===== src/rtl/mips_pkg.sv =====
// Shared definitions for the multicycle MIPS control path.
// Contents: controller state encoding, opcode/funct codes, the aluOp
// encodings understood by the existing ALU, and the aluSrcB/pcSrc mux
// encodings. It also defines the ALU-class encoding that the FSM hands to
// alu_decoder.
package mips_pkg;

  typedef enum logic [3:0] {
    S_FETCH   = 4'd0,
    S_DECODE  = 4'd1,
    S_MEMADR  = 4'd2,
    S_MEMRD   = 4'd3,
    S_MEMWB   = 4'd4,
    S_MEMWR   = 4'd5,
    S_RTYPEEX = 4'd6,
    S_RTYPEWB = 4'd7,
    S_BEQEX   = 4'd8,
    S_ADDIEX  = 4'd9,
    S_ADDIWB  = 4'd10,
    S_JEX     = 4'd11
  } ctrl_state_t;

  // What the FSM asks of the ALU this cycle. FUNCT defers to the R-type
  // function field.
  typedef enum logic [1:0] {
    ALUC_ADD   = 2'd0,
    ALUC_SUB   = 2'd1,
    ALUC_FUNCT = 2'd2
  } alu_class_t;

  localparam logic [5:0] OP_RTYPE = 6'b000000;
  localparam logic [5:0] OP_J     = 6'b000010;
  localparam logic [5:0] OP_BEQ   = 6'b000100;
  localparam logic [5:0] OP_ADDI  = 6'b001000;
  localparam logic [5:0] OP_LW    = 6'b100011;
  localparam logic [5:0] OP_SW    = 6'b101011;

  localparam logic [5:0] FN_ADD = 6'b100000;
  localparam logic [5:0] FN_SUB = 6'b100010;
  localparam logic [5:0] FN_AND = 6'b100100;
  localparam logic [5:0] FN_OR  = 6'b100101;
  localparam logic [5:0] FN_SLT = 6'b101010;

  localparam logic [2:0] ALU_AND = 3'b000;
  localparam logic [2:0] ALU_OR  = 3'b001;
  localparam logic [2:0] ALU_ADD = 3'b010;
  localparam logic [2:0] ALU_SUB = 3'b110;
  localparam logic [2:0] ALU_SLT = 3'b111;

  localparam logic [1:0] SRCB_B     = 2'b00;
  localparam logic [1:0] SRCB_4     = 2'b01;
  localparam logic [1:0] SRCB_IMM   = 2'b10;
  localparam logic [1:0] SRCB_IMMSH = 2'b11;

  localparam logic [1:0] PC_ALU    = 2'b00;
  localparam logic [1:0] PC_ALUOUT = 2'b01;
  localparam logic [1:0] PC_JUMP   = 2'b10;

endpackage


===== src/rtl/alu_decoder.sv =====
// ALU operation decoder.
// Purpose: translate the FSM's ALU class and the R-type funct field into the
// 3-bit aluOp consumed by the ALU.
// Ports:
//   alu_class  in  2  ALUC_ADD / ALUC_SUB / ALUC_FUNCT
//   funct      in  6  instruction function field
//   aluOp      out 3  ALU operation
module alu_decoder
  import mips_pkg::*;
(
  input  logic [1:0] alu_class,
  input  logic [5:0] funct,
  output logic [2:0] aluOp
);

  always_comb begin
    aluOp = ALU_ADD;
    case (alu_class)
      ALUC_SUB: aluOp = ALU_SUB;
      ALUC_FUNCT: begin
        case (funct)
          FN_ADD:  aluOp = ALU_ADD;
          FN_SUB:  aluOp = ALU_SUB;
          FN_AND:  aluOp = ALU_AND;
          FN_OR:   aluOp = ALU_OR;
          FN_SLT:  aluOp = ALU_SLT;
          default: aluOp = ALU_ADD;
        endcase
      end
      default: aluOp = ALU_ADD;
    endcase
  end

endmodule


===== src/rtl/mips_multicycle_ctrl.sv =====
// Multicycle MIPS control unit.
// Purpose: Moore FSM that sequences the shared ALU, register file, IR and
// unified memory port. memReady stretches FETCH, MEMRD and MEMWR.
// Ports:
//   clk, rst_n                 clock, async active-low reset
//   op, funct                  IR[31:26], IR[5:0]
//   zero                       ALU zero flag (branch resolve)
//   memReady                   memory finishes the current access this cycle
//   aluOp, aluSrcA, aluSrcB    ALU control / operand selects
//   pcSrc, pcEn                PC source select and load enable
//   iOrD                       memory address select (PC / ALUOut)
//   irWrite, memWrite, regWrite, regDst, memToReg   datapath controls
//   instrDone                  pulse on the last cycle of each instruction
//   illegalOp                  pulse in DECODE for an unsupported opcode
module mips_multicycle_ctrl
  import mips_pkg::*;
(
  input  logic       clk,
  input  logic       rst_n,
  input  logic [5:0] op,
  input  logic [5:0] funct,
  input  logic       zero,
  input  logic       memReady,
  output logic [2:0] aluOp,
  output logic       aluSrcA,
  output logic [1:0] aluSrcB,
  output logic [1:0] pcSrc,
  output logic       pcEn,
  output logic       iOrD,
  output logic       irWrite,
  output logic       memWrite,
  output logic       regWrite,
  output logic       regDst,
  output logic       memToReg,
  output logic       instrDone,
  output logic       illegalOp
);

  ctrl_state_t state, state_nx;
  alu_class_t  alu_class;
  logic        pc_write, branch, ir_wr, mem_wr, reg_wr, done, illegal;

  always_ff @(posedge clk or negedge rst_n) begin
    if (!rst_n) state <= S_FETCH;
    else        state <= state_nx;
  end

  always_comb begin
    state_nx  = state;
    alu_class = ALUC_ADD;
    aluSrcA   = 1'b0;
    aluSrcB   = SRCB_B;
    pcSrc     = PC_ALU;
    iOrD      = 1'b0;
    regDst    = 1'b0;
    memToReg  = 1'b0;
    pc_write  = 1'b0;
    branch    = 1'b0;
    ir_wr     = 1'b0;
    mem_wr    = 1'b0;
    reg_wr    = 1'b0;
    done      = 1'b0;
    illegal   = 1'b0;
    case (state)
      S_FETCH: begin
        aluSrcB  = SRCB_4;
        ir_wr    = memReady;
        pc_write = memReady;
        if (memReady) state_nx = S_DECODE;
      end
      S_DECODE: begin
        // Branch target is precomputed into ALUOut here.
        aluSrcB = SRCB_IMMSH;
        case (op)
          OP_LW, OP_SW: state_nx = S_MEMADR;
          OP_RTYPE:     state_nx = S_RTYPEEX;
          OP_BEQ:       state_nx = S_BEQEX;
          OP_ADDI:      state_nx = S_ADDIEX;
          OP_J:         state_nx = S_JEX;
          default: begin
            illegal  = 1'b1;
            done     = 1'b1;
            state_nx = S_FETCH;
          end
        endcase
      end
      S_MEMADR: begin
        aluSrcA  = 1'b1;
        aluSrcB  = SRCB_IMM;
        state_nx = (op == OP_LW) ? S_MEMRD : S_MEMWR;
      end
      S_MEMRD: begin
        iOrD = 1'b1;
        if (memReady) state_nx = S_MEMWB;
      end
      S_MEMWB: begin
        reg_wr   = 1'b1;
        memToReg = 1'b1;
        done     = 1'b1;
        state_nx = S_FETCH;
      end
      S_MEMWR: begin
        // memWrite stays high for the whole stretched access.
        iOrD   = 1'b1;
        mem_wr = 1'b1;
        if (memReady) begin
          done     = 1'b1;
          state_nx = S_FETCH;
        end
      end
      S_RTYPEEX: begin
        aluSrcA   = 1'b1;
        aluSrcB   = SRCB_B;
        alu_class = ALUC_FUNCT;
        state_nx  = S_RTYPEWB;
      end
      S_RTYPEWB: begin
        reg_wr   = 1'b1;
        regDst   = 1'b1;
        done     = 1'b1;
        state_nx = S_FETCH;
      end
      S_BEQEX: begin
        aluSrcA   = 1'b1;
        aluSrcB   = SRCB_B;
        alu_class = ALUC_SUB;
        pcSrc     = PC_ALUOUT;
        branch    = 1'b1;
        done      = 1'b1;
        state_nx  = S_FETCH;
      end
      S_ADDIEX: begin
        aluSrcA  = 1'b1;
        aluSrcB  = SRCB_IMM;
        state_nx = S_ADDIWB;
      end
      S_ADDIWB: begin
        reg_wr   = 1'b1;
        done     = 1'b1;
        state_nx = S_FETCH;
      end
      S_JEX: begin
        pcSrc    = PC_JUMP;
        pc_write = 1'b1;
        done     = 1'b1;
        state_nx = S_FETCH;
      end
      default: state_nx = S_FETCH;
    endcase
  end

  alu_decoder u_alu_dec (
    .alu_class (alu_class),
    .funct     (funct),
    .aluOp     (aluOp)
  );

  // The state register already sits in FETCH during reset, but FETCH with
  // memReady=1 would raise irWrite/pcEn. Gate every enable with rst_n so
  // nothing writes while reset is held.
  assign irWrite   = rst_n & ir_wr;
  assign pcEn      = rst_n & (pc_write | (branch & zero));
  assign memWrite  = rst_n & mem_wr;
  assign regWrite  = rst_n & reg_wr;
  assign instrDone = rst_n & done;
  assign illegalOp = rst_n & illegal;

endmodule


===== config.mk =====
export PLATFORM = asap7
export DESIGN_NAME = mips_multicycle_ctrl
export DESIGN_NICKNAME = d
export VERILOG_FILES = /design/src/rtl/mips_pkg.sv /design/src/rtl/alu_decoder.sv /design/src/rtl/mips_multicycle_ctrl.sv
export SDC_FILE = /design/constraint.sdc
export NUM_CORES = 1
export LEC_CHECK = 0
export BUFFER_PORTS_ARGS = -buffer_cell BUFx2_ASAP7_75t_R
export CAP_MARGIN = 10
export CORE_MARGIN = 3
export CORE_UTILIZATION = 40
export CORNER = WC
export CTS_CLUSTER_SIZE = 16
export DETAILED_ROUTE_END_ITERATION = 8
export HOLD_SLACK_MARGIN = 3.0
export PLACE_DENSITY = 0.76
export SETUP_SLACK_MARGIN = 5.0
export SYNTH_ARGS = -nofsm -noshare
export SYNTH_HDL_FRONTEND = slang
export SYNTH_HIERARCHICAL = 1
export SYNTH_MINIMUM_KEEP_SIZE = 0
export SYNTH_SLANG_ARGS = --single-unit
export TNS_END_PERCENT = 50

===== constraint.sdc =====
# times in ps, capacitances in fF
create_clock -name clk -period 420 [get_ports clk]
set_input_delay 42 -clock clk [delete_from_list [all_inputs] [get_ports clk]]
set_output_delay 42 -clock clk [all_outputs]
set_load 5 [all_outputs]

===== asap7_excerpts/config.mk =====
# From asap7/config.mk (excerpt)
# The design's config.mk overrides what is set with ?=.
export DONT_USE_CELLS          = *x1p*_ASAP7* *xp*_ASAP7*
export DONT_USE_CELLS          += SDF* ICG*
export IO_PLACER_H             ?= M4
export IO_PLACER_V             ?= M5
export MIN_ROUTING_LAYER       ?= M2
export MIN_CLK_ROUTING_LAYER   ?= M4
export MAX_ROUTING_LAYER       ?= M7

===== asap7_excerpts/tech.lef =====
# From asap7/lef/asap7_tech_1x_201209.lef (excerpt)
LAYER M1
  TYPE ROUTING ;
  DIRECTION VERTICAL ;
  PITCH 0.036 ;
  WIDTH 0.018 ;
END M1
LAYER M2
  TYPE ROUTING ;
  DIRECTION HORIZONTAL ;
  WIDTH 0.018 ;
  PITCH 0.045 0.036 ;
END M2
LAYER M3
  TYPE ROUTING ;
  DIRECTION VERTICAL ;
  PITCH 0.036 ;
  WIDTH 0.018 ;
END M3
LAYER M4
  TYPE ROUTING ;
  DIRECTION HORIZONTAL ;
  PITCH 0.048 ;
  WIDTH 0.024 ;
END M4
LAYER M5
  TYPE ROUTING ;
  DIRECTION VERTICAL ;
  PITCH 0.048 ;
  WIDTH 0.024 ;
END M5
LAYER M6
  TYPE ROUTING ;
  DIRECTION HORIZONTAL ;
  PITCH 0.064 ;
  WIDTH 0.032 ;
END M6
LAYER M7
  TYPE ROUTING ;
  DIRECTION VERTICAL ;
  PITCH 0.064 ;
  WIDTH 0.032 ;
  TYPE ROUTING ;
  DIRECTION VERTICAL ;
END M7
# From asap7/lef/asap7sc7p5t_28_R_1x_220121a.lef (excerpt)
SITE asap7sc7p5t
  CLASS CORE ;
  SIZE 0.054 BY 0.270 ;
END asap7sc7p5t

===== asap7_excerpts/setRC.tcl =====
# From asap7/setRC.tcl (excerpt)
# kohm/um and fF/um, for estimates until the routed wires are extracted.
set_layer_rc -layer M2 -resistance 4.62311E-02 -capacitance 1.84542E-01
set_layer_rc -layer M3 -resistance 3.63251E-02 -capacitance 1.53955E-01
set_layer_rc -layer M4 -resistance 2.03083E-02 -capacitance 1.89434E-01
set_layer_rc -layer M5 -resistance 1.93005E-02 -capacitance 1.71593E-01
set_layer_rc -layer M6 -resistance 1.18619E-02 -capacitance 1.76146E-01
set_layer_rc -layer M7 -resistance 1.25311E-02 -capacitance 1.47030E-01
set_wire_rc -signal -resistance 3.23151E-02 -capacitance 1.73323E-01
set_wire_rc -clock -resistance 5.13971E-02 -capacitance 1.44549E-01

===== asap7_excerpts/cells.lib =====
/* An excerpt, not the whole library; the values are those that the flow read. Cells: for some kinds
   of gate, the type with the most total area after synthesis of the first run. It also covers part
   of the worst setup path after layout of the first run. Some of that path's arcs have their delay
   table, with only the index points near the path's slews and loads. Where several tables fit an
   arc's edges, the slowest sets its delay; tables that set no delay on this path are left out.
   Further tables are examples, with their first few index points only. Units and nominal
   conditions, the same in each file, are given once. Other cells, attributes and tables are
   omitted. */
/* asap7/lib/NLDM/asap7sc7p5t_AO_RVT_SS_nldm_211120.lib.gz */
library (asap7sc7p5t_AO_RVT_SS_nldm_211120) {
  delay_model : table_lookup;
  capacitive_load_unit (1,ff);
  leakage_power_unit : "1pW";
  time_unit : "1ps";
  voltage_unit : "1V";
  nom_temperature : 100;
  nom_voltage : 0.63;
  operating_conditions (PVT_0P63V_100C) {
    process : 1;
    temperature : 100;
    voltage : 0.63;
  }
  lu_table_template (delay_template_7x7_x1) {
    variable_1 : input_net_transition;
    variable_2 : total_output_net_capacitance;
  }
  cell (AO31x2_ASAP7_75t_R) {
    area : 0.23328;
    leakage_power () {
      value : 2994.63;
    }
    pin (Y) {
      direction : output;
      function : "(A1 * A2 * A3) + (B)";
    }
    pin (A1) {
      direction : input;
      capacitance : 1.02485;
      rise_capacitance : 1.01623;
      fall_capacitance : 1.02485;
    }
    pin (A2) {
      direction : input;
      capacitance : 0.952211;
      rise_capacitance : 0.952211;
      fall_capacitance : 0.949866;
    }
    pin (A3) {
      direction : input;
      capacitance : 0.942882;
      rise_capacitance : 0.942882;
      fall_capacitance : 0.938257;
    }
    pin (B) {
      direction : input;
      capacitance : 0.85922;
      rise_capacitance : 0.85922;
      fall_capacitance : 0.8588;
    }
  }
  cell (AO32x1_ASAP7_75t_R) {
    area : 0.11664;
    pin (Y) {
      direction : output;
      function : "(A1 * A2 * A3) + (B1 * B2)";
      timing () {
        related_pin : "A3";
        timing_sense : positive_unate;
        timing_type : combinational;
        when : "(A1 * A2 * B1 * !B2)";
        cell_fall (delay_template_7x7_x1) {
          index_1 ("5, 10, 20, 40");
          index_2 ("0.72, 1.44, 2.88");
          values ( \
            "44.4939, 49.8004, 58.4965", \
            "45.9461, 51.251, 59.9809", \
            "48.4796, 53.771, 62.5539", \
            "53.504, 58.8017, 67.57" \
          );
        }
      }
    }
    pin (A1) {
      direction : input;
      capacitance : 0.466978;
      rise_capacitance : 0.464106;
      fall_capacitance : 0.466978;
    }
    pin (A2) {
      direction : input;
      capacitance : 0.382854;
      rise_capacitance : 0.382854;
      fall_capacitance : 0.380172;
    }
    pin (A3) {
      direction : input;
      capacitance : 0.431154;
      rise_capacitance : 0.431154;
      fall_capacitance : 0.427334;
    }
    pin (B1) {
      direction : input;
      capacitance : 0.415392;
      rise_capacitance : 0.415392;
      fall_capacitance : 0.415157;
    }
    pin (B2) {
      direction : input;
      capacitance : 0.373094;
      rise_capacitance : 0.373094;
      fall_capacitance : 0.368904;
    }
  }
}
/* asap7/lib/NLDM/asap7sc7p5t_INVBUF_RVT_SS_nldm_220122.lib.gz */
library (asap7sc7p5t_INVBUF_RVT_SS_nldm_211120) {
  lu_table_template (delay_template_7x7_x1) {
    variable_1 : input_net_transition;
    variable_2 : total_output_net_capacitance;
  }
  cell (INVx1_ASAP7_75t_R) {
    area : 0.04374;
    leakage_power () {
      value : 707.158;
    }
    pin (Y) {
      direction : output;
      function : "!A";
      timing () {
        related_pin : "A";
        timing_sense : negative_unate;
        timing_type : combinational;
        cell_rise (delay_template_7x7_x1) {
          index_1 ("40, 80");
          index_2 ("0.72, 1.44");
          values ( \
            "20.1677, 26.8262", \
            "26.7299, 36.0015" \
          );
        }
      }
    }
    pin (A) {
      direction : input;
      capacitance : 0.578766;
      rise_capacitance : 0.578766;
      fall_capacitance : 0.578112;
    }
  }
}
/* asap7/lib/NLDM/asap7sc7p5t_OA_RVT_SS_nldm_211120.lib.gz */
library (asap7sc7p5t_OA_RVT_SS_nldm_211120) {
  cell (OA21x2_ASAP7_75t_R) {
    area : 0.10206;
    leakage_power () {
      value : 2495.68;
    }
    pin (Y) {
      direction : output;
      function : "(A1 * B) + (A2 * B)";
    }
    pin (A1) {
      direction : input;
      capacitance : 0.513005;
      rise_capacitance : 0.508331;
      fall_capacitance : 0.513005;
    }
    pin (A2) {
      direction : input;
      capacitance : 0.542924;
      rise_capacitance : 0.542924;
      fall_capacitance : 0.542145;
    }
    pin (B) {
      direction : input;
      capacitance : 0.531608;
      rise_capacitance : 0.531608;
      fall_capacitance : 0.525547;
    }
  }
}
/* asap7/lib/NLDM/asap7sc7p5t_SEQ_RVT_SS_nldm_220123.lib */
library (asap7sc7p5t_SEQ_RVT_SS_nldm_220123) {
  lu_table_template (delay_template_7x7) {
    variable_1 : input_net_transition;
    variable_2 : total_output_net_capacitance;
  }
  power_lut_template (passive_power_template_7x1) {
    variable_1 : input_transition_time;
  }
  cell (DFFASRHQNx1_ASAP7_75t_R) {
    area : 0.37908;
    leakage_power () {
      value : 4004.39;
    }
    pin (QN) {
      direction : output;
      function : "IQN";
      timing () {
        related_pin : "CLK";
        timing_sense : non_unate;
        timing_type : rising_edge;
        cell_fall (delay_template_7x7) {
          index_1 ("10, 20");
          index_2 ("2.88, 5.76, 11.52");
          values ( \
            "105.75, 126.286, 158.988", \
            "109.433, 129.978, 162.66" \
          );
        }
      }
    }
    pin (CLK) {
      direction : input;
      capacitance : 0.433982;
      rise_capacitance : 0.433982;
      fall_capacitance : 0.433396;
      internal_power () {
        when : "(!D * !RESETN * !SETN * !QN)";
        rise_power (passive_power_template_7x1) {
          index_1 ("5, 10");
          values ( \
            "0.212268, 0.210696" \
          );
        }
      }
    }
    pin (D) {
      direction : input;
      capacitance : 0.527811;
      rise_capacitance : 0.527811;
      fall_capacitance : 0.521693;
    }
    pin (RESETN) {
      direction : input;
      capacitance : 0.704025;
      rise_capacitance : 0.704025;
      fall_capacitance : 0.701066;
    }
    pin (SETN) {
      direction : input;
      capacitance : 1.02641;
      rise_capacitance : 1.02641;
      fall_capacitance : 1.0259;
    }
    ff (IQN,IQNN) {
      clear : "!SETN";
      clocked_on : "CLK";
      next_state : "!D";
      preset : "!RESETN";
    }
  }
}
/* asap7/lib/NLDM/asap7sc7p5t_SIMPLE_RVT_SS_nldm_211120.lib.gz */
library (asap7sc7p5t_SIMPLE_RVT_SS_nldm_211120) {
  lu_table_template (delay_template_7x7_x1) {
    variable_1 : input_net_transition;
    variable_2 : total_output_net_capacitance;
  }
  power_lut_template (power_template_7x7_x1) {
    variable_1 : input_transition_time;
    variable_2 : total_output_net_capacitance;
  }
  cell (AND3x1_ASAP7_75t_R) {
    area : 0.08748;
    leakage_power () {
      value : 1507.8;
    }
    pin (Y) {
      direction : output;
      function : "(A * B * C)";
      internal_power () {
        related_pin : "C";
        rise_power (power_template_7x7_x1) {
          index_1 ("5, 10");
          index_2 ("0.72, 1.44, 2.88");
          values ( \
            "0.080771, 0.0837725, 0.0868587", \
            "0.0788434, 0.0817782, 0.0848613" \
          );
        }
      }
    }
    pin (A) {
      direction : input;
      capacitance : 0.548668;
      rise_capacitance : 0.547046;
      fall_capacitance : 0.548668;
    }
    pin (B) {
      direction : input;
      capacitance : 0.511133;
      rise_capacitance : 0.511133;
      fall_capacitance : 0.501984;
    }
    pin (C) {
      direction : input;
      capacitance : 0.510343;
      rise_capacitance : 0.510343;
      fall_capacitance : 0.499426;
    }
  }
  cell (AND4x2_ASAP7_75t_R) {
    area : 0.11664;
    pin (Y) {
      direction : output;
      function : "(A * B * C * D)";
      timing () {
        related_pin : "B";
        timing_sense : positive_unate;
        timing_type : combinational;
        cell_fall (delay_template_7x7_x1) {
          index_1 ("10, 20");
          index_2 ("1.44, 2.88, 5.76");
          values ( \
            "27.1755, 31.6253, 39.3154", \
            "30.8959, 35.3208, 43.0195" \
          );
        }
      }
    }
    pin (A) {
      direction : input;
      capacitance : 0.551918;
      rise_capacitance : 0.551509;
      fall_capacitance : 0.551918;
    }
    pin (B) {
      direction : input;
      capacitance : 0.510145;
      rise_capacitance : 0.510145;
      fall_capacitance : 0.500609;
    }
    pin (C) {
      direction : input;
      capacitance : 0.506516;
      rise_capacitance : 0.506516;
      fall_capacitance : 0.496073;
    }
    pin (D) {
      direction : input;
      capacitance : 0.524189;
      rise_capacitance : 0.524189;
      fall_capacitance : 0.512559;
    }
  }
}

* Yosys cells after proc, flatten, opt, wreduce, memory -nomap -nowiden
Index checks and enable logic that the tools add are counted.
** Cells by class
- Add/subtract/negate cells :: 0
- $mul :: 0
- Divide/modulo/power cells :: 0
- Magnitude comparators :: 0
- Equal/unequal tests :: 25
- Shifts and indexed selects :: 0
- Multiplexer cells :: 24
- Bitwise logic cells :: 8
- Reductions and logical operators :: 10
** Operator list (number)
- equality test 6 bit (second input constant) :: 6
- one-hot mux 4 bit (7 select lines) :: 1
- one-hot mux 4 bit (5 select lines) :: 1
- equality test 4 x 3 -> 1 bit (second input constant) :: 4
- equality test 4 bit (second input constant) :: 4
- 2-to-1 mux 4 bit :: 3
- one-hot mux 3 bit (4 select lines) :: 1
- 2-to-1 mux 1 bit :: 11
- equality test 4 x 2 -> 1 bit (second input constant) :: 2
- one-hot mux 2 bit (2 select lines) :: 2
- AND 1 bit :: 7
- equality test 6 x 2 -> 1 bit (second input constant) :: 1
- equality test 6 x 3 -> 1 bit (second input constant) :: 1
- equality test 6 x 4 -> 1 bit (second input constant) :: 1
- zero test 6 bit :: 1
- inequality test 2 bit (second input constant) :: 3
- one-hot mux 2 bit (3 select lines) :: 1
- one-hot mux 3 bit (2 select lines) :: 1
- OR reduction 2 bit :: 3
- OR reduction 6 bit :: 1
- OR reduction 5 bit :: 1
- equality test 4 x 1 -> 1 bit (second input constant) :: 1
- zero test 4 bit :: 1
- OR reduction 4 bit :: 1
- 8 further kinds :: 8
** Storage, ports and cells
- Register bits :: 4
- Latch bits :: 0
- RAM bits :: 0
- Bits in read-only memories :: 0
- Word-level logic and storage cells :: 68
- Memories kept :: 0

* Logic depth before layout (Yosys ltp)
Gate-level depths: netlist of the first run.
- Depth after elaboration :: 5
- Depth in mapped cells :: 6

* Hierarchy
Netlist of the first run, hierarchy kept.
** By module, submodules not included
- mips_multicycle_ctrl :: instances 1, cells an instance 81, area each 9.171 um2, seq. area each 1.516 um2
- alu_decoder :: instances 1, cells an instance 16, area each 1.225 um2, seq. area each 0.000 um2

* Worst setup path after synthesis of the first run
No wires, ideal clock.
- Kind :: flip-flop to output port
- Start point :: register state[2]
- End point :: output port aluOp[2]
- Arrival time :: 384.9 ps
- Data required time :: 378.0 ps
- Slack :: -6.9 ps
- Cell stages (with the launch flop) :: 7
- Path through :: DFFASRHQNx1 > INVx1 > AND2x2 > AND3x1 > AND4x2 > AO32x1 > BUFx3
** On the way
- Cells in the longest elaborated chain, start to end :: 4
** Ends and longest elaborated chain
- start: declaration :: line mips_multicycle_ctrl.sv:39 : ctrl_state_t state, state_nx;
- start signal: assignment :: line mips_multicycle_ctrl.sv:45 : else state <= state_nx;
- equality test 4 bit or equality test 4 x 3 -> 1 bit (tied branches) :: line mips_multicycle_ctrl.sv:64 : case (state)
- one-hot mux 2 bit (2 select lines) (*) :: line mips_multicycle_ctrl.sv:64
- net alu_class[1] :: line mips_multicycle_ctrl.sv:40 : alu_class_t alu_class;
- equality test 2 bit or equality test 2 x 1 -> 1 bit (tied branches) :: line alu_decoder.sv:18 : case (alu_class)
- one-hot mux 3 bit (2 select lines) (*) :: line alu_decoder.sv:18
- end: declaration :: line mips_multicycle_ctrl.sv:24 : output logic [2:0] aluOp,
Mark *: on every way through the listed nets, which the timed path passes. The rest lies on a longest branch.

* Worst setup path after layout of the first run
- Start point :: register state[3]
- End point :: output port aluOp[2]
** On the way
- Cells in the longest elaborated chain, start to end :: 4
** Ends and longest elaborated chain (line)
- equality test 4 bit or equality test 4 x 3 -> 1 bit (tied branches) :: mips_multicycle_ctrl.sv:64
- one-hot mux 2 bit (2 select lines) (*) :: mips_multicycle_ctrl.sv:64
- equality test 2 bit or equality test 2 x 1 -> 1 bit (tied branches) :: alu_decoder.sv:18
- one-hot mux 3 bit (2 select lines) (*) :: alu_decoder.sv:18
Mark *: on every way between the ends. The rest lies on a longest branch, timed or not.

* The excerpt's cells in the synthesized netlist of the first run
** Cells by type
- DFFASRHQNx1 :: number 4, total area 1.516 um2
- AND3x1 :: number 16, total area 1.400 um2
- INVx1 :: number 13, total area 0.569 um2
- OA21x2 :: number 5, total area 0.510 um2
- AO31x2 :: number 2, total area 0.467 um2
- AO32x1 :: number 3, total area 0.350 um2
- AND4x2 :: number 2, total area 0.233 um2
- other types (25) :: number 52, total area 5.351 um2
- all cells :: number 97, total area 10.396 um2

* Slew, load and delay along the final worst setup path of the first run
With extracted wires. A load is pins plus wire; the timer also models wire resistance, so a delay can differ from the table's value at that load.
** Launch
- Kind :: flip-flop to output port
- Launch clock arrival :: 49.4 ps
** Arc by arc
- DFFASRHQNx1 :: timing arc CLK to QN, edge in and out rise to fall, input wire delay 0.0 ps, input transition 13.7 ps, fanout 4, load capacitance 3.64 fF, arc delay 112.3 ps
- INVx1 :: timing arc A to Y, edge in and out fall to rise, input wire delay 0.4 ps, input transition 68.9 ps, fanout 2, load capacitance 1.21 fF, arc delay 30.7 ps
- AND4x2 :: timing arc D to Y, edge in and out rise to rise, input wire delay 0.1 ps, input transition 36.4 ps, fanout 4, load capacitance 3.30 fF, arc delay 67.1 ps
- INVx2 :: timing arc A to Y, edge in and out rise to fall, input wire delay 0.5 ps, input transition 41.4 ps, fanout 1, load capacitance 0.57 fF, arc delay 13.8 ps
- AND4x2 :: timing arc B to Y, edge in and out fall to fall, input wire delay 0.0 ps, input transition 13.1 ps, fanout 3, load capacitance 2.15 fF, arc delay 30.5 ps
- AO32x1 :: timing arc A3 to Y, edge in and out fall to fall, input wire delay 0.1 ps, input transition 17.8 ps, fanout 1, load capacitance 0.64 fF, arc delay 47.3 ps
- BUFx3 :: timing arc A to Y, edge in and out fall to fall, input wire delay 0.0 ps, input transition 17.5 ps, fanout 1, load capacitance 5.40 fF, arc delay 37.0 ps
** End of the path
- Arrival time :: 390.2 ps
- Data required time :: 378.0 ps
- Slack :: -12.2 ps

==> impl_metrics.csv, run 1 <==
group,metric,value,unit
finish,nets,161,
clock_network,numCtsBuffers,3,
logic_synthesis,ys_seq_area_share,14.6,%
setup_path,critPathLaunch,"state[3]$_DFFE_PN0P_",
timing,setup_viol,4,
finish,regArea,1.52,um2
clock_network,cts.sinks,4,
finish,multi_input_area,7.57,um2
logic_synthesis,syn_avg_cell_area,0.107,um2
clock_network,cts_root_buffer,"BUFx2",
timing,period_minus_slack,432,ps
floorplan,start_util,45.1,%
setup_path,cpMostUsedCell,"AND4x2",
timing,rsz0062_at_grt,"true",
floorplan,coreArea,23.1,um2
logic_synthesis,synth_warnings,33,
logic_synthesis,synth_area,10.4,um2
setup_path,r2r-start,"state[2]$_DFFE_PN0P_",
timing,hold_viol_final,0,
power,p_leak,206,nW
setup_path,reg2reg_to,"state[2]$_DFFE_PN0P_",
run,drv_cap,0,
floorplan,rows,17,
hold_path,hold_class,"primary input to asynchronous set/reset pin",
setup_path,cp_max_fo,4,
timing,drv_slew,0,
drt,routed_wl,317,um
setup_path,worst_path_largest_cell_delay,112,ps
logic_synthesis,yosysTopAreaCellShare,14.6,%
finish,diodes,0,
place,place_hpwl,278,um
timing,tns,-30.7,ps
setup_path,crit_path_end,"aluOp[2]",
clock_network,max-clock-path-buffers,2,
setup_path,crit_path_end_kind,"primary output",
grt,grt-ovfl-total,0,
finish,fillers,140,
logic_synthesis,yosysMostFrequentCell,"AND3x1",
run_status,violations,"negative setup slack",
setup_path,worst-r2r-setup-slack,30,ps
drt,wl_per_cell,1.79,um
place,port_buffers,32,
setup_path,r2r_cells,5,
logic_synthesis,ys_async_sr_fraction,100,%
timing,timing.fmax,2.31,GHz
drt,drc,0,
setup_path,crit_chain,"INVx1, AND4x2, INVx2, AND4x2, AO32x1, BUFx3",
setup_path,arrival,390,ps
setup_path,worst_ep_required_time,378,ps
floorplan,pin_count,33,
logic_synthesis,synth_ff_type,"DFFASRHQNx1",
floorplan,die_x,11.1,um
setup_path,crit_path_start_kind,"flop",
grt,grt_util_all_layers,3.04,%
power,power_density,6230,nW/um2
clock_network,cts_tree,"done",
finish,largestRegisters,"state x4",
drt,vias_per_cell,5.94,
drt,vias,1051,
finish,largest_reg_flops,4,
timing,fin_skew,2.31,ps
logic_synthesis,yosys_register_bits,4,
logic_synthesis,synth_cell_type_count,32,
grt,grt_pass1_vias,1048,
logic_synthesis,ys_top_cells_by_count,"AND3x1, INVx1, AND4x1",
floorplan,die_height,11.1,um
power,fin_total_pwr,0.0930,mW
timing,setup_ws,-12.2,ps
timing,max_slew_margin,68.4,%
setup_path,worst-setup-path-type,"flop to primary output",
clock_network,h-tree-depth,1,
grt,grt_pass1_wl,484,um
clock_network,clock_latency,50,ps
finish,drive_above_1_share,53.1,%
finish,area_growth,43.5,%
logic_synthesis,synthTopCellsByArea,"DFFASRHQNx1, AND3x1, AND4x1",
logic_synthesis,yosysTopAreaCell,"DFFASRHQNx1",
drt,drt_pre_antenna_iters,2,
drt,ant_nets,0,
setup_path,slowest_stage,"DFFASRHQNx1",
finish,regMostFlops,"state",
run_status,status,"finished, violations left",
timing,worstMarginPinSlew,101,ps
logic_synthesis,netlist_instances,97,
power,ir_drop,2.82,mV
grt,grt_max_degree,13,
drt,drt_iter0_drc,6,
place,routabilityCongestion,0.495,
floorplan,die_area,123,um2
clock_network,cts.clk_slew.worst_paths,15,ps
timing,fin_crit_sh,103,%
-- cells in the final DEF (no fill, tap or decap) --
cell type / count
AO221x1: 1
OR5x1: 1
XOR2x2: 1
XNOR2x2: 1
XNOR2x1: 1
OAI21x1: 2
AND2x2: 4
NOR2x1: 3
OR2x2: 2
OA21x2: 5
NAND3x1: 1
INVx1: 12
INVx2: 3
OR4x1: 1
AO21x1: 4
TIEHIx1: 4
AND4x1: 6
AND2x4: 1
NOR3x1: 1
OR3x1: 1
NAND2x1: 3
AO22x1: 1
AOI221x1: 1
AOI211x1: 1
AO31x2: 2
OA211x2: 1
AO32x1: 3
BUFx6f: 2
AND4x2: 3
AND3x1: 16
BUFx3: 7
DFFASRHQNx1: 4
BUFx2: 42
AO21x2: 2
-- where the power goes --
part	internal, mW	switching (mW)
combinational	0.0334	0.0373
sequential	0.00935	0.00372
clock	0.00558	0.00336
-- metal layers --
| metal | vias up | GRT usage [%] | wire, um |
|---|---|---|---|
| M5 | 0 | 2.06 | 26 |
| M6 | 0 | 0 | 0 |
| M1 | 433 | - | - |
| M3 | 64 | 5.84 | 145 |
| M7 | - | 0 | 0 |
| M4 | 20 | 2.34 | 48 |
| M2 | 534 | 4.80 | 96 |
-- critical path, delay by kind of cell, from the launching register on --
kind	cells	cell delay, ps
AND/OR/NAND/NOR	2	98
AO/OA/AOI/OAI	1	47
buffers and inverters	3	81
flip-flops	1	112
-- kinds of logic (layout without fill, tap and decap cells) --
logic type	Yosys count	after routing	synth area share, %
and+or+nand+nor	43	43	39.6
AOI/OAI and AO/OA	23	23	27.8
buffers and inverters	23	66	12.9
DFF	4	4	14.6
xor gates and xnor gates	3	3	4.77
other	1	4	0.421
-- worst min path at each step --
stage	start	to	slack [ps]	depth (start not counted)
floorplan	rst_n	state[0]$_DFFE_PN0P_	14	0
global placement	rst_n	state[3]$_DFFE_PN0P_	43	1
detailed placement	rst_n	state[1]$_DFFE_PN0P_	44	1
CTS	rst_n	state[0]$_DFFE_PN0P_	14	2
global route	rst_n	state[3]$_DFFE_PN0P_	12	2
finish	rst_n	state[0]$_DFFE_PN0P_	14	2
-- layout make-up --
| class | count | area share, % |
|---|---|---|
| sequential | 4 | 10.2 |
| clock buffer | 3 | 1.47 |
| tie | 4 | 1.17 |
| multi-input combinational | 69 | 50.7 |
| tap | 34 | 6.65 |
| timing repair buffer | 48 | 25.1 |
| inverter | 15 | 4.69 |
-- what timing repair did --
| item | 4_1_cts | 5_1_grt |
|---|---|---|
| pin swaps | 2 | 2 |
| resized for setup | 10 | 2 |
| endpoints found under the hold margin | 4 | 0 |
| setup endpoints to repair | 9 | 8 |
| hold buffers | 1 | 0 |
| setup buffers | 6 | 0 |
-- metrics by stage --
step                utilization (%)  worst slack, ps  hold WS, ps  instance area (um2)  std cells
global route                   64.7            -25.7         12.5                 14.9        177
CTS                            64.6            -12.0         13.7                 14.9        177
detailed placement             60.2             18.3         44.4                 13.9        167
floorplan                         -             11.6         13.8                 10.6        100
finish                         64.7            -12.2         13.6                 14.9        177
global placement               60.2             25.1         43.4                 13.9        167
Note: power is estimated with default switching activity, not from simulation.
==> inputs of run 2 (changes only) <==
- ABC_AREA: not set -> 1
- PLACE_DENSITY: 0.76 -> 0.74
==> run 2 against run 1 <==
Net effect: die area is 8.3% higher; first-iteration DRC count increased by 67%; the flow still finishes with violations (negative setup slack); sequential cell count unchanged.
==> impl_metrics.csv, run 2 <==
group,metric,value,unit
run_status,status,"finished, violations left",
run_status,violations,"negative setup slack",
finish,largest_reg_flops,4,
grt,grt_pass1_vias,1196,
timing,hold_viol_final,0,
finish,multi_input_area,9.91,um2
finish,regMostFlops,"state",
finish,fillers,153,
setup_path,worst-r2r-setup-slack,15,ps
finish,area_growth,54.5,%
grt,grt_pass1_wl,549,um
timing,drv_slew,0,
finish,drive_above_1_share,52.7,%
floorplan,die_x,11.5,um
timing,rsz0062_at_grt,"true",
place,routabilityCongestion,0.465,
timing,fin_skew,2.08,ps
logic_synthesis,yosysTopAreaCellShare,22.0,%
setup_path,cp.depth,8,
logic_synthesis,synth_area,12.3,um2
timing,timing.fmax,2.27,GHz
drt,vias,1144,
floorplan,rows,19,
logic_synthesis,synth_cell_type_count,26,
floorplan,die_area,133,um2
setup_path,critPathLaunch,"state[1]$_DFFE_PN0P_",
setup_path,cp_max_fo,4,
floorplan,pin_count,33,
grt,grt_util_all_layers,3.16,%
setup_path,r2r-start,"state[3]$_DFFE_PN0P_",
setup_path,reg2reg_to,"state[2]$_DFFE_PN0P_",
logic_synthesis,netlist_instances,118,
setup_path,worst_path_largest_cell_delay,117,ps
setup_path,r2r_cells,10,
drt,wl_per_cell,1.57,um
timing,worstMarginPinSlew,90.3,ps
finish,final_cell_mix,"BUFx2, NOR2x1, BUFx3",
clock_network,cts.sinks,4,
drt,drc,0,
logic_synthesis,syn_avg_cell_area,0.104,um2
finish,largestRegisters,"state x4",
setup_path,cpMostUsedCell,"NAND2x1",
logic_synthesis,ys_async_sr_fraction,100,%
clock_network,h-tree-depth,1,
clock_network,max-clock-path-buffers,2,
run,drv_cap,0,
finish,diodes,0,
floorplan,die_height,11.5,um
power,fin_total_pwr,0.143,mW
floorplan,start_util,43.6,%
setup_path,crit_path_end_kind,"primary output",
finish,nets,200,
hold_path,hold_class,"primary input to asynchronous set/reset pin",
grt,grt_most_used_layer,"M3",
grt,grt_max_degree,8,
power,p_leak,275,nW
timing,fin_crit_sh,105,%
power,ir_drop,5.79,mV
clock_network,numCtsBuffers,3,
place,port_buffers,32,
logic_synthesis,ys_seq_area_share,12.3,%
grt,grt_use_m3,6.26,%
logic_synthesis,yosysMostFrequentCell,"NOR2x1",
grt,grt_use_m2,5.84,%
setup_path,slowest_stage,"DFFASRHQNx1",
setup_path,crit_chain,"INVx3, NAND2x1, BUFx3, OR2x2, NAND2x1, OAI21x1, NAND2x1, BUFx3",
place,pre_cts_ws,-0.0117,ps
grt,use_m4,1.59,%
clock_network,clock_latency,49,ps
timing,setup_ws,-20.4,ps
drt,drt_pre_antenna_iters,2,
timing,setup_viol,8,
setup_path,crit_path_end,"instrDone",
clock_network,cts_tree,"done",
drt,drt_iter0_drc,10,
logic_synthesis,synth_warnings,33,
drt,ant_nets,0,
timing,max_slew_margin,71.8,%
drt,routed_wl,345,um
logic_synthesis,ys_top_cells_by_count,"NOR2x1, NAND2x1, INVx1, OAI21x1, INVx2",
setup_path,worst-setup-path-type,"flop to primary output",
setup_path,arrival,398,ps
logic_synthesis,synthTopCellsByArea,"NOR2x1, DFFASRHQNx1, NAND2x1",
logic_synthesis,yosys_register_bits,4,
logic_synthesis,synth_ff_type,"DFFASRHQNx1",
setup_path,crit_path_start_kind,"flop",
finish,layout.cells.most_common,"BUFx2",
drt,vias_per_cell,5.20,
setup_path,worst_ep_required_time,378,ps
clock_network,cts.clk_slew.worst_paths,14,ps
clock_network,cts_root_buffer,"BUFx2",
floorplan,coreArea,28.3,um2
setup_path,crit_family,"flip-flops",
setup_path,critPathBufInv,3,
timing,period_minus_slack,440,ps
place,place_hpwl,282,um
power,power_density,7540,nW/um2
finish,regArea,1.52,um2
logic_synthesis,yosysTopAreaCell,"NOR2x1",
grt,grt-ovfl-total,0,
run 2: logic make-up after synthesis:
group           count (synthesis)  synth area share [%]
simple gates                   69                  55.7
compound gates                 23                  21.1
buf+inv                        21                  10.5
flops                           4                  12.3
other cells                     1                 0.355
run 2: worst min-delay path by stage:
stage / from / to / slack (ps) / depth (start not counted)
3_5_place_dp: rst_n / state[3]$_DFFE_PN0P_ / 48 / 1
5_1_grt: rst_n / state[3]$_DFFE_PN0P_ / 34 / 2
3_3_place_gp: rst_n / state[0]$_DFFE_PN0P_ / 49 / 1
2_1_floorplan: rst_n / state[0]$_DFFE_PN0P_ / 14 / 0
6_report: rst_n / state[1]$_DFFE_PN0P_ / 33 / 2
4_1_cts: rst_n / state[3]$_DFFE_PN0P_ / 33 / 2
run 2: stage by stage:
step | util, % | TNS (ps) | cell area (um2) | hold WS, ps | cells
finish | 67.3 | -101 | 19.0 | 33.3 | 220
CTS | 65.1 | -47.1 | 18.4 | 32.8 | 217
detailed placement | 57.6 | -0.0117 | 16.3 | 48.4 | 198
global placement | 57.6 | 0 | 16.3 | 49.2 | 198
floorplan | - | 0 | 12.4 | 13.8 | 121
global route | 67.3 | -206 | 19.0 | 33.5 | 220
run 2: power breakdown:
part | switching, mW | internal [mW]
registers | 0.00408 | 0.0106
logic | 0.0673 | 0.0524
clock network | 0.00318 | 0.00558
run 2: final cells by class:
cell class | count | area share (%)
tie cells | 4 | 0.920
inverters | 18 | 4.98
flip-flops and latches | 4 | 7.98
well taps | 38 | 5.83
multi-input cells | 92 | 52.1
repair buffers | 61 | 27.0
clock buffers | 3 | 1.15
run 2: metal layers:
metal / share of wire (%) / wire length, um
M5: 6.1 / 21
M6: 0 / 0
M3: 49 / 169
M2: 33 / 113
M7: 0 / 0
M4: 12 / 40
run 2: repair_timing:
action / in CTS / in global routing
pin swaps: 13 / 4
setup buffers: 15 / 3
endpoints found under the setup margin: 10 / 11
resized for setup: 26 / 11
endpoints found under the hold margin: 4 / 0
hold buffers: 1 / 0
==> inputs of run 3 (changes only) <==
- SLEW_MARGIN: not set -> 20
- TNS_END_PERCENT: 50 -> not set
==> run 3 against run 2 <==
Net effect: the run still ends with negative setup slack unresolved; via count increased by 2.0%; maximum frequency up 0.45%; clock skew is 0.072 ps higher; utilization increased by 0.72 points; final area rose by 1.1%; sequential cell count unchanged; combinational power about the same; sequential power is essentially flat; critical path type unchanged; register-to-register slack improved by 3 ps; hold slack lost 0.15 ps; critical endpoint unchanged; highest routed layer unchanged; global-route usage about the same; largest power group unchanged; cell count up 1.4%.
==> impl_metrics.csv, run 3 (synthesized netlist as in run 2, its figures left out) <==
group,metric,value,unit
run_status,status,"finished, violations left",
run_status,violations,"negative setup slack",
finish,layout.cells.most_common,"BUFx2",
timing,setup_ws,-18.5,ps
finish,final_cell_mix,"BUFx2, NOR2x1, BUFx3",
run,drv_cap,0,
power,power_density,7540,nW/um2
setup_path,critPathLaunch,"state[1]$_DFFE_PN0P_",
drt,drt_pre_antenna_iters,2,
finish,fin_area,19.2,um2
finish,area_growth,56.2,%
setup_path,critPathBufInv,3,
finish,regMostFlops,"state",
setup_path,worst-r2r-setup-slack,18,ps
setup_path,cp_max_fo,4,
timing,setup_viol,6,
floorplan,die_area,133,um2
place,pre_cts_ws,-0.0117,ps
setup_path,r2r_cells,10,
setup_path,crit_chain,"INVx3, NAND2x1, BUFx3, OR2x2, NAND2x1, OAI21x1, NAND2x1, BUFx3",
setup_path,crit_path_start_kind,"flop",
clock_network,cts_root_buffer,"BUFx2",
timing,rsz0062_at_grt,"true",
finish,largestRegisters,"state x4",
drt,ant_nets,0,
setup_path,slowest_stage,"DFFASRHQNx1",
timing,fin_worst_hold_slack,33.1,ps
place,placed_cells,198,
hold_path,hold_class,"primary input to asynchronous set/reset pin",
timing,fin_skew,2.15,ps
drt,wl_per_cell,1.57,um
clock_network,cts_tree,"done",
place,routabilityCongestion,0.465,
setup_path,worst_ep_required_time,378,ps
drt,vias,1167,
power,fin_total_pwr,0.145,mW
setup_path,cp.depth,8,
power,p_leak,281,nW
power,ir_drop,6.09,mV
timing,fin_crit_sh,104,%
setup_path,arrival,396,ps
drt,vias_per_cell,5.23,
timing,timing.fmax,2.28,GHz
finish,drive_above_1_share,53.0,%
clock_network,cts.sinks,4,
grt,grt_max_degree,8,
finish,diodes,0,
timing,max_slew_margin,72.0,%
floorplan,coreArea,28.3,um2
clock_network,numCtsBuffers,3,
timing,worstMarginPinSlew,89.6,ps
floorplan,pin_count,33,
grt,grt_pass1_wl,548,um
setup_path,r2r-start,"state[3]$_DFFE_PN0P_",
setup_path,cpMostUsedCell,"NAND2x1",
finish,nets,203,
setup_path,crit_family,"flip-flops",
finish,largest_reg_flops,4,
grt,grt-ovfl-total,0,
setup_path,crit_path_end,"instrDone",
clock_network,max-clock-path-buffers,2,
drt,drt_iter0_drc,2,
place,dpl_cell_area,16.3,um2
setup_path,worst_path_largest_cell_delay,115,ps
grt,grt_pass1_vias,1194,
finish,postLayoutCoreUtil,68.0,%
setup_path,reg2reg_to,"state[2]$_DFFE_PN0P_",
finish,final_cells,223,
place,port_buffers,32,
timing,tns,-61.3,ps
timing,period_minus_slack,438,ps
grt,grt_util_all_layers,3.16,%
floorplan,die_x,11.5,um
setup_path,worst-setup-path-type,"flop to primary output",
setup_path,crit_path_end_kind,"primary output",
place,place_hpwl,282,um
clock_network,clock_latency,49,ps
timing,hold_viol_final,0,
clock_network,cts.clk_slew.worst_paths,14,ps
floorplan,rows,19,
floorplan,die_height,11.5,um
timing,drv_slew,0,
drt,routed_wl,351,um
floorplan,start_util,43.6,%
drt,drc,0,
clock_network,h-tree-depth,1,
run 3: cell count changes in the layout (fill, tap and decap cells not counted):
cell	delta
BUFx3	+2
BUFx2	+1
INVx3	-1
INVx4	+1
NOR2x1	+1
NOR2x2	-1
run 3: area by class of cell:
type / count / area (um2)
Inverter: 18 / 0.962
Clock buffer: 3 / 0.219
Timing Repair Buffer: 64 / 5.38
Multi-Input combinational cell: 92 / 9.86
Sequential cell: 4 / 1.52
Tie cell: 4 / 0.175
Fill cell: 149 / 9.04
Tap cell: 38 / 1.11
run 3: power by group:
part / leakage [nW] / switching (mW) / internal, mW
sequential: 8.04 / 0.00405 / 0.0106
combinational: 270 / 0.0678 / 0.0534
clock: 2.83 / 0.00319 / 0.00558
total: 281 / 0.0750 / 0.0695
run 3: what timing repair did:
item / 4_1_cts / 5_1_grt
hold buffers: 1 / 0
setup endpoints to repair: 10 / 11
setup buffers: 15 / 6
endpoints found under the hold margin: 4 / 0
pin swaps: 13 / 11
resized for setup: 27 / 12
run 3: worst register-to-register path: stages (launching register included):
cell,delay (ps)
DFFASRHQNx1,113
BUFx3,46
NAND2x2,23
BUFx6f,33
BUFx6f,26
INVx4,10
NAND2x2,18
NAND2x2,16
OAI21x1,31
OAI21x1,32
NAND2x2,19
run 3: worst min path at each step:
stage	slack [ps]	from	endpoint	cells past startpoint
floorplan	14	rst_n	state[0]$_DFFE_PN0P_	0
global route	34	rst_n	state[3]$_DFFE_PN0P_	2
finish	33	rst_n	state[3]$_DFFE_PN0P_	2
CTS	33	rst_n	state[3]$_DFFE_PN0P_	2
global placement	49	rst_n	state[0]$_DFFE_PN0P_	1
detailed placement	48	rst_n	state[3]$_DFFE_PN0P_	1
run 3: per-layer routing:
| metal | vias up | GRT usage (%) | part of all wire, % | wire length [um] |
|---|---|---|---|---|
| M1 | 501 | - | - | - |
| M2 | 592 | 5.84 | 32 | 113 |
| M3 | 57 | 6.28 | 50 | 174 |
| M4 | 17 | 1.59 | 12 | 41 |
| M5 | 0 | 1.72 | 6.0 | 21 |
| M6 | 0 | 0 | 0 | 0 |
| M7 | - | 0 | 0 | 0 |
